$ cat config.mk
export PLATFORM = asap7
export DESIGN_NAME = bch_enc_ctrl
export DESIGN_NICKNAME = d
export VERILOG_FILES = /design/src/rtl/bch_pkg.sv /design/src/rtl/bch_parity_lfsr.sv /design/src/rtl/bch_enc_ctrl.sv
export SDC_FILE = /design/constraint.sdc
export NUM_CORES = 1
export LEC_CHECK = 0
export BUFFER_PORTS_ARGS = -buffer_cell BUFx2_ASAP7_75t_R
export CAP_MARGIN = 20
export CORE_MARGIN = 1
export CORE_UTILIZATION = 58
export CORNER = TC
export DETAILED_ROUTE_END_ITERATION = 10
export PLACE_DENSITY = 0.8
export SLEW_MARGIN = 15
export SYNTH_ARGS = -nofsm -noshare
export SYNTH_HDL_FRONTEND = slang
export SYNTH_HIERARCHICAL = 1
export SYNTH_MINIMUM_KEEP_SIZE = 0
export SYNTH_SLANG_ARGS = --single-unit
$ cat constraint.sdc
# times in ps, capacitances in fF
create_clock -name clk -period 330 [get_ports clk]
set_clock_uncertainty 5 [all_clocks]
set_input_delay 33 -clock clk [delete_from_list [all_inputs] [get_ports clk]]
set_output_delay 33 -clock clk [all_outputs]
set_load 10 [all_outputs]
$ cat src/rtl/bch_pkg.sv
// Shared BCH encoder definitions: default code geometry, controller states and the parity LFSR step.
package bch_pkg;

  localparam int N_DEF = 64;
  localparam int K_DEF = 40;
  localparam int P_DEF = 24;

  // Feedback taps land on r4, r8, r14, r19; r23 takes the feedback itself.
  localparam logic [23:0] LFSR_TAPS = 24'h884110;

  typedef enum logic [1:0] {
    IDLE = 2'd0,
    MSG  = 2'd1,
    PAR  = 2'd2
  } state_e;

  function automatic logic [23:0] lfsr_step(input logic [23:0] r, input logic d);
    logic fb;
    fb = d ^ r[0];
    return (r >> 1) ^ (fb ? LFSR_TAPS : 24'h0);
  endfunction

endpackage

$ cat src/rtl/bch_parity_lfsr.sv
// 24-bit parity LFSR, one step per message bit; clear wins over step.
module bch_parity_lfsr
  import bch_pkg::*;
(
  input  logic        clk,
  input  logic        rst,
  input  logic        step,
  input  logic        clear,
  input  logic        d,
  output logic [23:0] state
);

  logic [23:0] state_q;

  always_ff @(posedge clk) begin
    if (!rst) begin
      state_q <= '0;
    end else if (clear) begin
      state_q <= '0;
    end else if (step) begin
      state_q <= lfsr_step(state_q, d);
    end
  end

  assign state = state_q;

endmodule

$ cat src/rtl/bch_enc_ctrl.sv
// Serial systematic BCH encoder controller: message bits MSB first, then parity LSB first, valid/ready paced.
// Optional BCH_ENC_ABORT_EN adds an abort input that drops the codeword in progress.
module bch_enc_ctrl
  import bch_pkg::*;
#(
  parameter int N = N_DEF,
  parameter int K = K_DEF
) (
  input  logic         clk,
  input  logic         rst,
`ifdef BCH_ENC_ABORT_EN
  input  logic         abort,
`endif
  input  logic         in_valid,
  output logic         in_ready,
  input  logic [K-1:0] in_data,
  output logic         out_valid,
  input  logic         out_ready,
  output logic         out_bit,
  output logic         out_last,
  output logic         busy,
  output logic [6:0]   bit_idx
);

  localparam int P = N - K;

  if (P != 24) begin : g_p_check
    $error("bch_enc_ctrl: N-K must be 24");
  end

  localparam logic [6:0] LAST_MSG = 7'(K - 1);
  localparam logic [6:0] LAST_BIT = 7'(N - 1);
  localparam logic [6:0] PEN_BIT  = 7'(N - 2);

  state_e      state_q;
  logic [K-2:0] msg_q;
  logic [22:0] par_q;
  logic        out_bit_q;
  logic        out_valid_q;
  logic        out_last_q;
  logic        in_ready_q;
  logic        busy_q;
  logic [6:0]  bit_idx_q;

  logic        abort_w;
  logic        accept_w;
  logic        xfer_w;
  logic [23:0] lfsr_state;
  logic [23:0] par_d;

`ifdef BCH_ENC_ABORT_EN
  assign abort_w = abort;
`else
  assign abort_w = 1'b0;
`endif

  assign accept_w = (state_q == IDLE) && in_valid && !abort_w;
  assign xfer_w   = out_valid_q && out_ready && !abort_w;

  // Parity snapshot includes the step for the final message bit being transferred now.
  assign par_d = lfsr_step(lfsr_state, out_bit_q);

  bch_parity_lfsr u_lfsr (
    .clk   (clk),
    .rst   (rst),
    .step  (xfer_w && (state_q == MSG)),
    .clear (accept_w || (abort_w && (state_q != IDLE))),
    .d     (out_bit_q),
    .state (lfsr_state)
  );

  always_ff @(posedge clk) begin
    if (!rst) begin
      state_q     <= IDLE;
      msg_q       <= '0;
      par_q       <= '0;
      out_bit_q   <= 1'b0;
      out_valid_q <= 1'b0;
      out_last_q  <= 1'b0;
      in_ready_q  <= 1'b1;
      busy_q      <= 1'b0;
      bit_idx_q   <= '0;
    end else begin
      case (state_q)
        IDLE: begin
          if (accept_w) begin
            state_q     <= MSG;
            msg_q       <= in_data[K-2:0];
            out_bit_q   <= in_data[K-1];
            out_valid_q <= 1'b1;
            in_ready_q  <= 1'b0;
            busy_q      <= 1'b1;
            bit_idx_q   <= '0;
          end
        end
        MSG, PAR: begin
          if (abort_w || (xfer_w && (state_q == PAR) && (bit_idx_q == LAST_BIT))) begin
            state_q     <= IDLE;
            par_q       <= '0;
            out_bit_q   <= 1'b0;
            out_valid_q <= 1'b0;
            out_last_q  <= 1'b0;
            in_ready_q  <= 1'b1;
            busy_q      <= 1'b0;
            bit_idx_q   <= '0;
          end else if (xfer_w) begin
            bit_idx_q <= bit_idx_q + 7'd1;
            if (state_q == MSG) begin
              if (bit_idx_q == LAST_MSG) begin
                state_q   <= PAR;
                par_q     <= par_d[23:1];
                out_bit_q <= par_d[0];
              end else begin
                msg_q     <= {msg_q[K-3:0], 1'b0};
                out_bit_q <= msg_q[K-2];
              end
            end else begin
              par_q      <= par_q >> 1;
              out_bit_q  <= par_q[0];
              out_last_q <= (bit_idx_q == PEN_BIT);
            end
          end
        end
        default: state_q <= IDLE;
      endcase
    end
  end

  assign in_ready  = in_ready_q;
  assign out_valid = out_valid_q;
  assign out_bit   = out_bit_q;
  assign out_last  = out_last_q;
  assign busy      = busy_q;
  assign bit_idx   = bit_idx_q;

endmodule

# ---- After elaboration in Yosys (flattened, before gate mapping)
# Index checks and enable logic that the tools add are counted.
dict set report word_totals {
  wordCells 81
  ff_bits 99
  out_inout_bits 12
}
dict set report op_classes {
  add_sub_neg 1
  eq_ne 16
  mux 36
  bitwise 3
  n_reduce_logical 16
}
# op count
set ops {}
lappend ops {{2-to-1 mux 39 bit} 5}
lappend ops {{2-to-1 mux 23 bit} 4}
lappend ops {{one-hot mux 39 bit (2 select lines)} 1}
lappend ops {{2-to-1 mux 24 bit} 1}
lappend ops {{XOR 23 x 24 -> 24 bit} 1}
lappend ops {{== test 7 x 6 -> 1 bit, second input constant} 3}
lappend ops {{2-to-1 mux 7 bit} 3}
lappend ops {{one-hot mux 7 bit (2 select lines)} 1}
lappend ops {{2-to-1 mux 1 bit} 12}
lappend ops {{AND reduction 3 bit} 4}
lappend ops {{2-to-1 mux 2 bit} 5}
lappend ops {{inequality test 2 bit, second input constant} 5}
lappend ops {{inequality test 3 bit, second input constant} 3}
lappend ops {{adder 7 x 1 -> 7 bit, second input constant} 1}
lappend ops {{one-hot mux 1 bit (2 select lines)} 3}
lappend ops {{AND reduction 6 bit} 1}
lappend ops {{logical AND 1 bit} 5}
lappend ops {{inequality test 2 x 1 -> 1 bit, second input constant} 2}
lappend ops {{one-hot mux 2 bit (2 select lines)} 1}
lappend ops {{AND reduction 4 bit} 1}
lappend ops {{nonzero test 2 bit} 2}
lappend ops {{OR reduction 2 bit} 2}
lappend ops {{inequality test 3 x 1 -> 1 bit, second input constant} 1}
lappend ops {{== test 2 x 1 -> 1 bit, second input constant} 1}
lappend ops {{other kinds (4)} 4}

# ---- Depth between registers and ports, before layout
# Gate-level depths: netlist (run 1).
dict set report logic_depth {
  depth_word 8
  mapped_depth 8
  mapped_depth_nobuf 6
}

# ---- Modules after synthesis
# The synthesis (run 1) kept the hierarchy.
# module cells_each instances seq_area_each_um2 area_each_um2
set modules_own_cells {}
lappend modules_own_cells {bch_enc_ctrl 443 1 21.870 56.046}
lappend modules_own_cells {bch_parity_lfsr 116 1 6.998 15.338}

# ---- Worst setup path before layout (run 1)
# Ideal clock, no wire load.
dict set report synth_timing {
  kind {register to register}
  from {register bit_idx_q[5], in the netlist bit_idx[5]}
  to {register msg_q[11]}
  slack_ps 14.0
  arrival_ps 290.9
  setup_time_ps 20.1
  path_stages_with_launch 8
  path_buffers 3
  required_ps 304.9
  cell_sequence {DFFHQNx1 INVx1 AND5x2 OA21x2 BUFx6f BUFx6f BUFx6f OA211x2}
}
dict set report synth_between {
  elab_chain_len 4
  word_cells_on_any_way 6
  classes_between {eq/ne (4); reduce/logical (2)}
}
# element line
set synth_rtl {}
lappend synth_rtl {{start: declaration} bch_enc_ctrl.sv:43} ;# logic [6:0] bit_idx_q;
lappend synth_rtl {{start signal: assignment} bch_enc_ctrl.sv:107} ;# bit_idx_q <= bit_idx_q + 7'd1;
lappend synth_rtl {{== test 7 x 6 -> 1 bit} bch_enc_ctrl.sv:97} ;# if (abort_w || (xfer_w && (state_q == PAR) && (bit_idx_q == LAST_BIT))) begin
lappend synth_rtl {{logical AND 1 bit} bch_enc_ctrl.sv:97}
lappend synth_rtl {{inequality test 2 bit (no source line)} --}
lappend synth_rtl {{AND reduction 6 bit (no source line) (*)} --}
lappend synth_rtl {{end signal: assignment} bch_enc_ctrl.sv:88} ;# msg_q <= in_data[K-2:0];
lappend synth_rtl {{end signal: assignment} bch_enc_ctrl.sv:114} ;# msg_q <= {msg_q[K-3:0], 1'b0};
lappend synth_rtl {{end: declaration} bch_enc_ctrl.sv:36} ;# logic [K-2:0] msg_q;
# Mark *: on every way between the ends. The rest lies on a longest branch, timed or not.
# A chain may end at the register's enable or synchronous reset.

# ---- Final worst setup path (run 1)
dict set report layout_timing {
  from {register state_q[0]}
  to {register u_lfsr.state_q[4], in the netlist u_lfsr/state[4]}
}
dict set report layout_between {
  elab_chain_len 3
  word_cells_on_any_way 5
  classes_between {eq/ne (1); reduce/logical (4)}
}
# element line
set layout_rtl {}
lappend layout_rtl {{start: declaration} bch_enc_ctrl.sv:35} ;# state_e state_q;
lappend layout_rtl {{start signal: assignment} bch_enc_ctrl.sv:74} ;# state_q <= IDLE;
lappend layout_rtl {{start signal: assignment} bch_enc_ctrl.sv:87} ;# state_q <= MSG;
lappend layout_rtl {{start signal: assignment} bch_enc_ctrl.sv:98} ;# state_q <= IDLE;
lappend layout_rtl {{logical NOT 2 bit} bch_enc_ctrl.sv:57} ;# assign accept_w = (state_q == IDLE) && in_valid && !abort_w;
lappend layout_rtl {{logical AND 1 bit} bch_enc_ctrl.sv:57}
lappend layout_rtl {{OR reduction 2 bit (no source line)} --}
lappend layout_rtl {{end signal: assignment} bch_parity_lfsr.sv:21} ;# state_q <= lfsr_step(state_q, d);
lappend layout_rtl {{end: declaration} bch_parity_lfsr.sv:13} ;# logic [23:0] state_q;
# Several ways; a longest one is shown, not always the timed one.

==> impl_summary.txt, run 1 <==
----------------------------------------------------
[Critical path]
  Crit path launch ... state_q[0]
  Worst path buffer plus inverter count ... 2
  Peak fanout along the critical path ... 52
  CP startpoint kind ... register
  CP max stage delay ... 80 ps
  Worst path slowest cell ... DFFHQNx1
  Data arrival time of the worst path ... 354 ps
  Critical path capture point type ... register
  Worst endpoint required time ... 378 ps
  Chain of cells forming the critical path ... OR4x1 > INVx2 > BUFx6f > AND5x1 > AO221x2
  Worst setup slack for register-to-register paths ... 24 ps
  Kind of cell with the highest combined delay on the critical path ... simple AND/OR/NAND/NOR gates
  Startpoint of the most critical register-to-register path ... state_q[0]
  Start-to-end type of the worst setup path ... register to register

[Floorplanning]
  Die Height ... 13.1 µm
  Cell row count ... 40
  Die width ... 13.1 µm
  Number of top-level pins ... 56
  Starting density of the core ... 0.600
  Placeable core region ... 119 µm²
  Die ar. ... 171 µm²

[Timing]
  Final worst-path cycle share ... 0.927
  Worst hold slack ... 5.98 ps
  Total negative slack ... 0 ps
  Final hold vios ... 0
  Worst Max-Slew Pin Slew ... 118 ps
  Peak clock frequency supported by timing ... 3270 MHz
  Setup ws final ... 24.1 ps
  Min cycle time layout ... 306 ps
  Number of endpoints failing setup at the final stage ... 0
  Max-slew violation count ... 0
  Relative slew margins ... 0.632
  Setup repair after global routing missed its margin ... false

[Final layout]
  Storage element area ... 28.9 µm²
  Share of post-route cells with drive strength above 1 ... 0.303
  Highest-count cells in the layout ignoring fill and taps ... DFFHQNx1 (99), NOR2x1 (69), INVx1 (64), AO21x1 (64), NAND2x1 (63)
  Area occupied by multi-input gates ... 35.4 µm²
  Leading cell type in the layout, fill and taps excluded ... DFFHQNx1
  Diodes inserted ... 0
  Area delta synth->final ... 7.52%
  Fillers ... 624
  Post-layout net count ... 637
  Final core area utilization ... 0.645

[CTS]
  Clock transition at the registers of the reported paths ... 28 ps
  Num Clock Sinks ... 99
  Clock tree buffer depth ... 2
  Clock insertion delay at the later pin of the skew report ... 66 ps
  Clock buffer count from CTS ... 9
  CTS Root Buffer Type ... BUFx4
  CTS tree ... built
  Buffer count from post-CTS setup fixing ... 0
  Number of levels the H-tree was split into ... 3

[Yosys]
  Area share of xor/xnor cells in the synthesized design ... 0.0227
  Largest family of logic cells by synthesized area ... compound AO/OA/AOI/OAI gates
  Number of instances in the synthesized netlist ... 559
  Post-synthesis share of cell area spent on full adders, half adders and majority gates ... 0
  Post-synthesis instance area ... 71.4 µm²
  Yosys warning count ... 33
  Number of distinct library cell variants in the gate-level netlist after synthesis ... 35
  Average cell area after synthesis ... 0.128 µm²
  Share of synthesized cell area in and, or, nand and nor gates ... 0.222
  Post-Synthesis Net Count ... 603
  Share of synthesized area occupied by flip-flops and latches ... 0.404
  Total of flip-flops plus latches after synthesis ... 99
  Area fraction in compound gates after synthesis ... 0.251

[Outcome]
  Outcome ... finished, final reports clean

[Pwr]
  Internal power component ... 515 µW
  Areal power density over the cells ... 9140 nW/µm²
  Worst ir drop on vdd ... 4720 µV
  Proportion of power drawn by combinational gates ... 0.159
  Total net switching power ... 186 µW
  Static leakage power ... 0.0667 µW
  Proportion of total power due to net switching ... 0.265
  Part of the total power dissipated in the clock network ... 0.287
  Part of the total power dissipated in sequential elements ... 0.553

[Detailed routing]
  Initial DRC count ... 208
  Residual DRC count ... 0
  Total wirelength of the detailed-routed design ... 1200 µm
  Vias per cell ... 7.15
  DR WL/cell ... 1.77 µm
  Number of routed nets with antenna violations ... 0
  Iteration count of the initial detailed-routing pass ... 4
  Number of vias after detailed routing ... 4851

[Run]
  Count of max-cap constraint violations ... 0

[Hold path]
  Class of the tightest hold or removal check ... input pin to register
  Launch instance of the worst min-delay path ... in_valid

[Placement]
  Port Buffers ... 55
  Worst setup slack after placement ... 35.5 ps
  Final Wtd Congestion ... 0.543
  HPWL Detailed ... 774 µm

[GRT]
  Number of global-route vias before repair ... 4651
  Total routing usage reported by global routing ... 0.0908
  GRT Residual Overflow ... 0
  First-pass GRT wire length ... 2040 µm
  Largest net degree at the start of global routing ... 79

----------------------------------------------------
-- synth_stat cells --
master / count / area (µm²)
AO221x2: 4 / 0.642
AOI211x1: 1 / 0.175
OR4x1: 4 / 0.408
OR3x1: 3 / 0.262
BUFx2: 23 / 1.68
AOI21x1: 1 / 0.117
XNOR2x2: 5 / 0.802
AO32x1: 22 / 2.57
OA21x2: 7 / 0.714
INVx2: 1 / 0.0583
NAND3x1: 1 / 0.160
NOR3x1: 2 / 0.321
BUFx6f: 10 / 1.46
OA31x2: 1 / 0.219
OR2x2: 2 / 0.175
XOR2x2: 4 / 0.642
AND5x2: 1 / 0.292
BUFx3: 12 / 1.05
XOR2x1: 1 / 0.175
INVx1: 64 / 2.80
AND5x1: 4 / 0.467
INVx3: 1 / 0.0729
NAND2x1: 63 / 5.51
AND2x4: 1 / 0.146
OA211x2: 62 / 7.23
AO22x1: 1 / 0.131
AND4x1: 5 / 0.510
AND3x1: 7 / 0.612
OAI21x1: 3 / 0.350
AND2x2: 7 / 0.612
OR5x1: 3 / 0.350
AO222x2: 1 / 0.175
AO21x1: 64 / 5.60
NOR2x1: 69 / 6.04
DFFHQNx1: 99 / 28.9
-- flip-flops by register name, indices dropped and copies added, names as in the netlist --
register,count
bit_idx,7
busy,1
in_ready,1
msg_q,39
out_bit,1
out_last,1
par_q,23
state_q,2
u_lfsr/state,24
-- layer usage --
layer  global-route usage  vias up  routed length (µm)
M5                 0.0345        0                  44
M1                      -     1977                   -
M7                      0        -                   0
M3                  0.179      234                 584
M4                 0.0280       40                  98
M6                      0        0                   0
M2                  0.204     2600                 475
-- worst paths after layout --
kind / to / cells after the start
max reg2reg: u_lfsr/state[4] / 5
min reg2reg: par_q[0] / 2
max: u_lfsr/state[4] / 5
min: state_q[1] / 3
-- final cells by class --
cell class,count,share of cell area
inverters,66,0.0382
multi-input cells,349,0.461
clock buffers,16,0.0226
flip-flops and latches,99,0.376
well taps,80,0.0304
repair buffers,68,0.0714
-- kinds of logic (layout without fill, tap and decap cells) --
kind of cell,after synthesis,in the layout
and+or+nand+nor,172,172
AOI/OAI and AO/OA,167,167
buffers and inverters,111,150
DFF,99,99
xor gates and xnor gates,10,10
-- stage by stage --
step,power [µW],instances,area [µm²]
2_1_floorplan,503,559,71.4
3_3_place_gp,512,661,74.9
3_5_place_dp,514,661,74.9
4_1_cts,703,678,76.7
5_1_grt,720,678,76.7
6_report,701,678,76.7
-- power by group through the flow --
stage                     Sequential, µW  Combinational (µW)  Clock [µW]
after CTS                            388                 111         203
after global routing                 389                 117         214
after global placement               403                 109           0
after detailed placement             403                 111           0
after floorplan                      401                 102           0
final                                388                 112         202
-- worst reg2reg max path: cells and delay by family, from the launching register on --
family / cells / stage delay [ps]
AOI/OAI and AO/OA: 1 / 24
buffers and inverters: 2 / 55
DFF: 1 / 80
and+or+nand+nor: 2 / 131
-- repair_timing --
item | CTS | global route
endpoints found under the hold margin | 1 | 0
hold buffers | 1 | 0
gates resized for setup | 0 | 0
Power figures use the tool's default switching activity.
==> inputs of run 2 (changes only) <==
--- a/config.mk
+++ b/config.mk
@@ -7,11 +7,13 @@
 export LEC_CHECK = 0
 export BUFFER_PORTS_ARGS = -buffer_cell BUFx2_ASAP7_75t_R
 export CAP_MARGIN = 20
+export CELL_PAD_IN_SITES_DETAIL_PLACEMENT = 0
+export CELL_PAD_IN_SITES_GLOBAL_PLACEMENT = 2
 export CORE_MARGIN = 1
-export CORE_UTILIZATION = 58
+export CORE_UTILIZATION = 39
 export CORNER = TC
 export DETAILED_ROUTE_END_ITERATION = 10
-export PLACE_DENSITY = 0.8
+export PLACE_DENSITY_LB_ADDON = 0.1
 export SLEW_MARGIN = 15
 export SYNTH_ARGS = -nofsm -noshare
 export SYNTH_HDL_FRONTEND = slang
==> impl_summary.txt, run 2 (synthesized netlist as in run 1, its figures left out) <==
----------------------------------------------------
[Outcome]
  Outcome ... finished, final reports clean

[Timing]
  Setup repair after global routing missed its margin ... false
  Worst Max-Slew Pin Slew ... 187 ps
  Final hold vios ... 0
  Final worst-path cycle share ... 0.965
  Setup ws final ... 11.5 ps
  Max-slew violation count ... 0
  Min cycle time layout ... 318 ps
  Total negative slack ... 0 ps
  Peak clock frequency supported by timing ... 3140 MHz
  Relative slew margins ... 0.415
  Number of endpoints failing setup at the final stage ... 0

[Critical path]
  CP Capture Point ... msg_q[9]
  Worst endpoint required time ... 386 ps
  Startpoint of the most critical register-to-register path ... state_q[0]
  Peak fanout along the critical path ... 76
  CP startpoint kind ... register
  Data arrival time of the worst path ... 374 ps
  Worst path slowest cell ... DFFHQNx1
  R2R cell count ... 5
  Worst setup slack for register-to-register paths ... 12 ps
  Critical path capture point type ... register
  CP max stage delay ... 81 ps
  Start-to-end type of the worst setup path ... register to register
  Crit path launch ... state_q[0]
  Capture point of the worst reg-to-reg path ... msg_q[9]
  Chain of cells forming the critical path ... XNOR2x2 > BUFx6f > NOR2x1 > AO21x1 > OA211x2

[Hold path]
  Class of the tightest hold or removal check ... input pin to register
  Launch instance of the worst min-delay path ... in_valid

[Floorplanning]
  Die width ... 15.5 µm
  Number of top-level pins ... 56
  Placeable core region ... 179 µm²
  Starting density of the core ... 0.400
  Die ar. ... 241 µm²
  Die Height ... 15.5 µm
  Cell row count ... 49

[CTS]
  Number of levels the H-tree was split into ... 3
  CTS Root Buffer Type ... BUFx4
  Clock insertion delay at the later pin of the skew report ... 66 ps
  Clock tree buffer depth ... 2
  CTS tree ... built
  Clock buffer count from CTS ... 9
  Num Clock Sinks ... 99
  Clock transition at the registers of the reported paths ... 28 ps
  Buffer count from post-CTS setup fixing ... 0

[GRT]
  Largest net degree at the start of global routing ... 77
  Number of global-route vias before repair ... 4473
  Total routing usage reported by global routing ... 0.0665
  First-pass GRT wire length ... 2120 µm
  GRT Residual Overflow ... 0

[Final layout]
  Area delta synth->final ... 9.62%
  Post-layout net count ... 645
  Post-layout instance area ... 78.3 µm²
  Largest Register ... msg_q
  Share of post-route cells with drive strength above 1 ... 0.312
  Max reg flops ... 39
  Leading cell type in the layout, fill and taps excluded ... DFFHQNx1
  Final core area utilization ... 0.438
  Highest-count cells in the layout ignoring fill and taps ... DFFHQNx1 (99), NOR2x1 (69), INVx1 (64), AO21x1 (64), NAND2x1 (63)
  Fillers ... 933
  Diodes inserted ... 0

[Detailed routing]
  Number of routed nets with antenna violations ... 0
  Total wirelength of the detailed-routed design ... 1290 µm
  Initial DRC count ... 105
  Iteration count of the initial detailed-routing pass ... 4
  Number of vias after detailed routing ... 4773
  DR WL/cell ... 1.83 µm
  Residual DRC count ... 0
  Vias per cell ... 6.78

[Pwr]
  Total net switching power ... 193 µW
  Power Total ... 729 µW
  Part of the total power dissipated in the clock network ... 0.311
  Part of the total power dissipated in sequential elements ... 0.532
  Worst ir drop on vdd ... 2430 µV
  Internal power component ... 536 µW
  Proportion of total power due to net switching ... 0.264
  Areal power density over the cells ... 9310 nW/µm²
  Proportion of power drawn by combinational gates ... 0.157
  Static leakage power ... 0.0681 µW

[Placement]
  Port Buffers ... 55
  Final Wtd Congestion ... 0.520
  Cell area after placement ... 76.2 µm²
  Worst setup slack after placement ... 34.2 ps
  HPWL Detailed ... 879 µm

[Run]
  Count of max-cap constraint violations ... 0

----------------------------------------------------
[run 2: cell count changes in the layout (fill, tap and decap cells not counted), sizes merged]
cell / delta
BUF: +6
INV: +2
[run 2: through the flow]
stage	cells	hold WS, ps
floorplan	559	52.9
global placement	687	60.8
detailed placement	687	61.5
CTS	704	1.47
global route	704	0.0992
finish	704	5.70
[run 2: area by class of cell]
class	instances	area, µm²	area share
Multi-Input combinational cell	349	35.4	0.452
Sequential cell	99	28.9	0.369
Timing Repair Buffer	76	6.18	0.0790
Inverter	66	2.93	0.0375
Tap cell	98	2.86	0.0365
Clock buffer	14	1.87	0.0238
Clock inverter	2	0.146	0.00186
[run 2: power by group through the flow]
| stage | clock network [µW] | logic [µW] | registers, µW |
|---|---|---|---|
| final | 227 | 115 | 388 |
| after global routing | 242 | 121 | 388 |
| after CTS | 232 | 116 | 388 |
| after detailed placement | 0 | 115 | 403 |
| after global placement | 0 | 115 | 403 |
| after floorplan | 0 | 102 | 401 |
[run 2: what timing repair did]
action                                 in CTS  in global routing
endpoints found under the hold margin       1                  0
resized for setup                           0                  0
hold buffers                                1                  0
[run 2: critical path, delay by kind of cell (launching register included)]
kind | cells | cell delay [ps]
DFF | 1 | 81
AOI/OAI and AO/OA | 2 | 60
xor gates and xnor gates | 1 | 46
buffers and inverters | 1 | 42
and+or+nand+nor | 1 | 28
[run 2: how the worst min path moves through the flow]
stage | end | cells past startpoint | slack, ps
floorplan | par_q[0] | 2 | 53
global placement | par_q[0] | 2 | 61
detailed placement | par_q[0] | 2 | 61
CTS | state_q[1] | 3 | 1
global route | state_q[1] | 3 | 0.1
finish | state_q[1] | 3 | 6
[run 2: per-layer routing]
layer  vias to the layer above  GRT usage  wire, µm
M5                           0     0.0267        47
M6                           0          0         0
M2                        2541      0.162       580
M1                        1993          -         -
M4                          44     0.0167        80
M3                         195      0.121       581
M7                           -          0         0
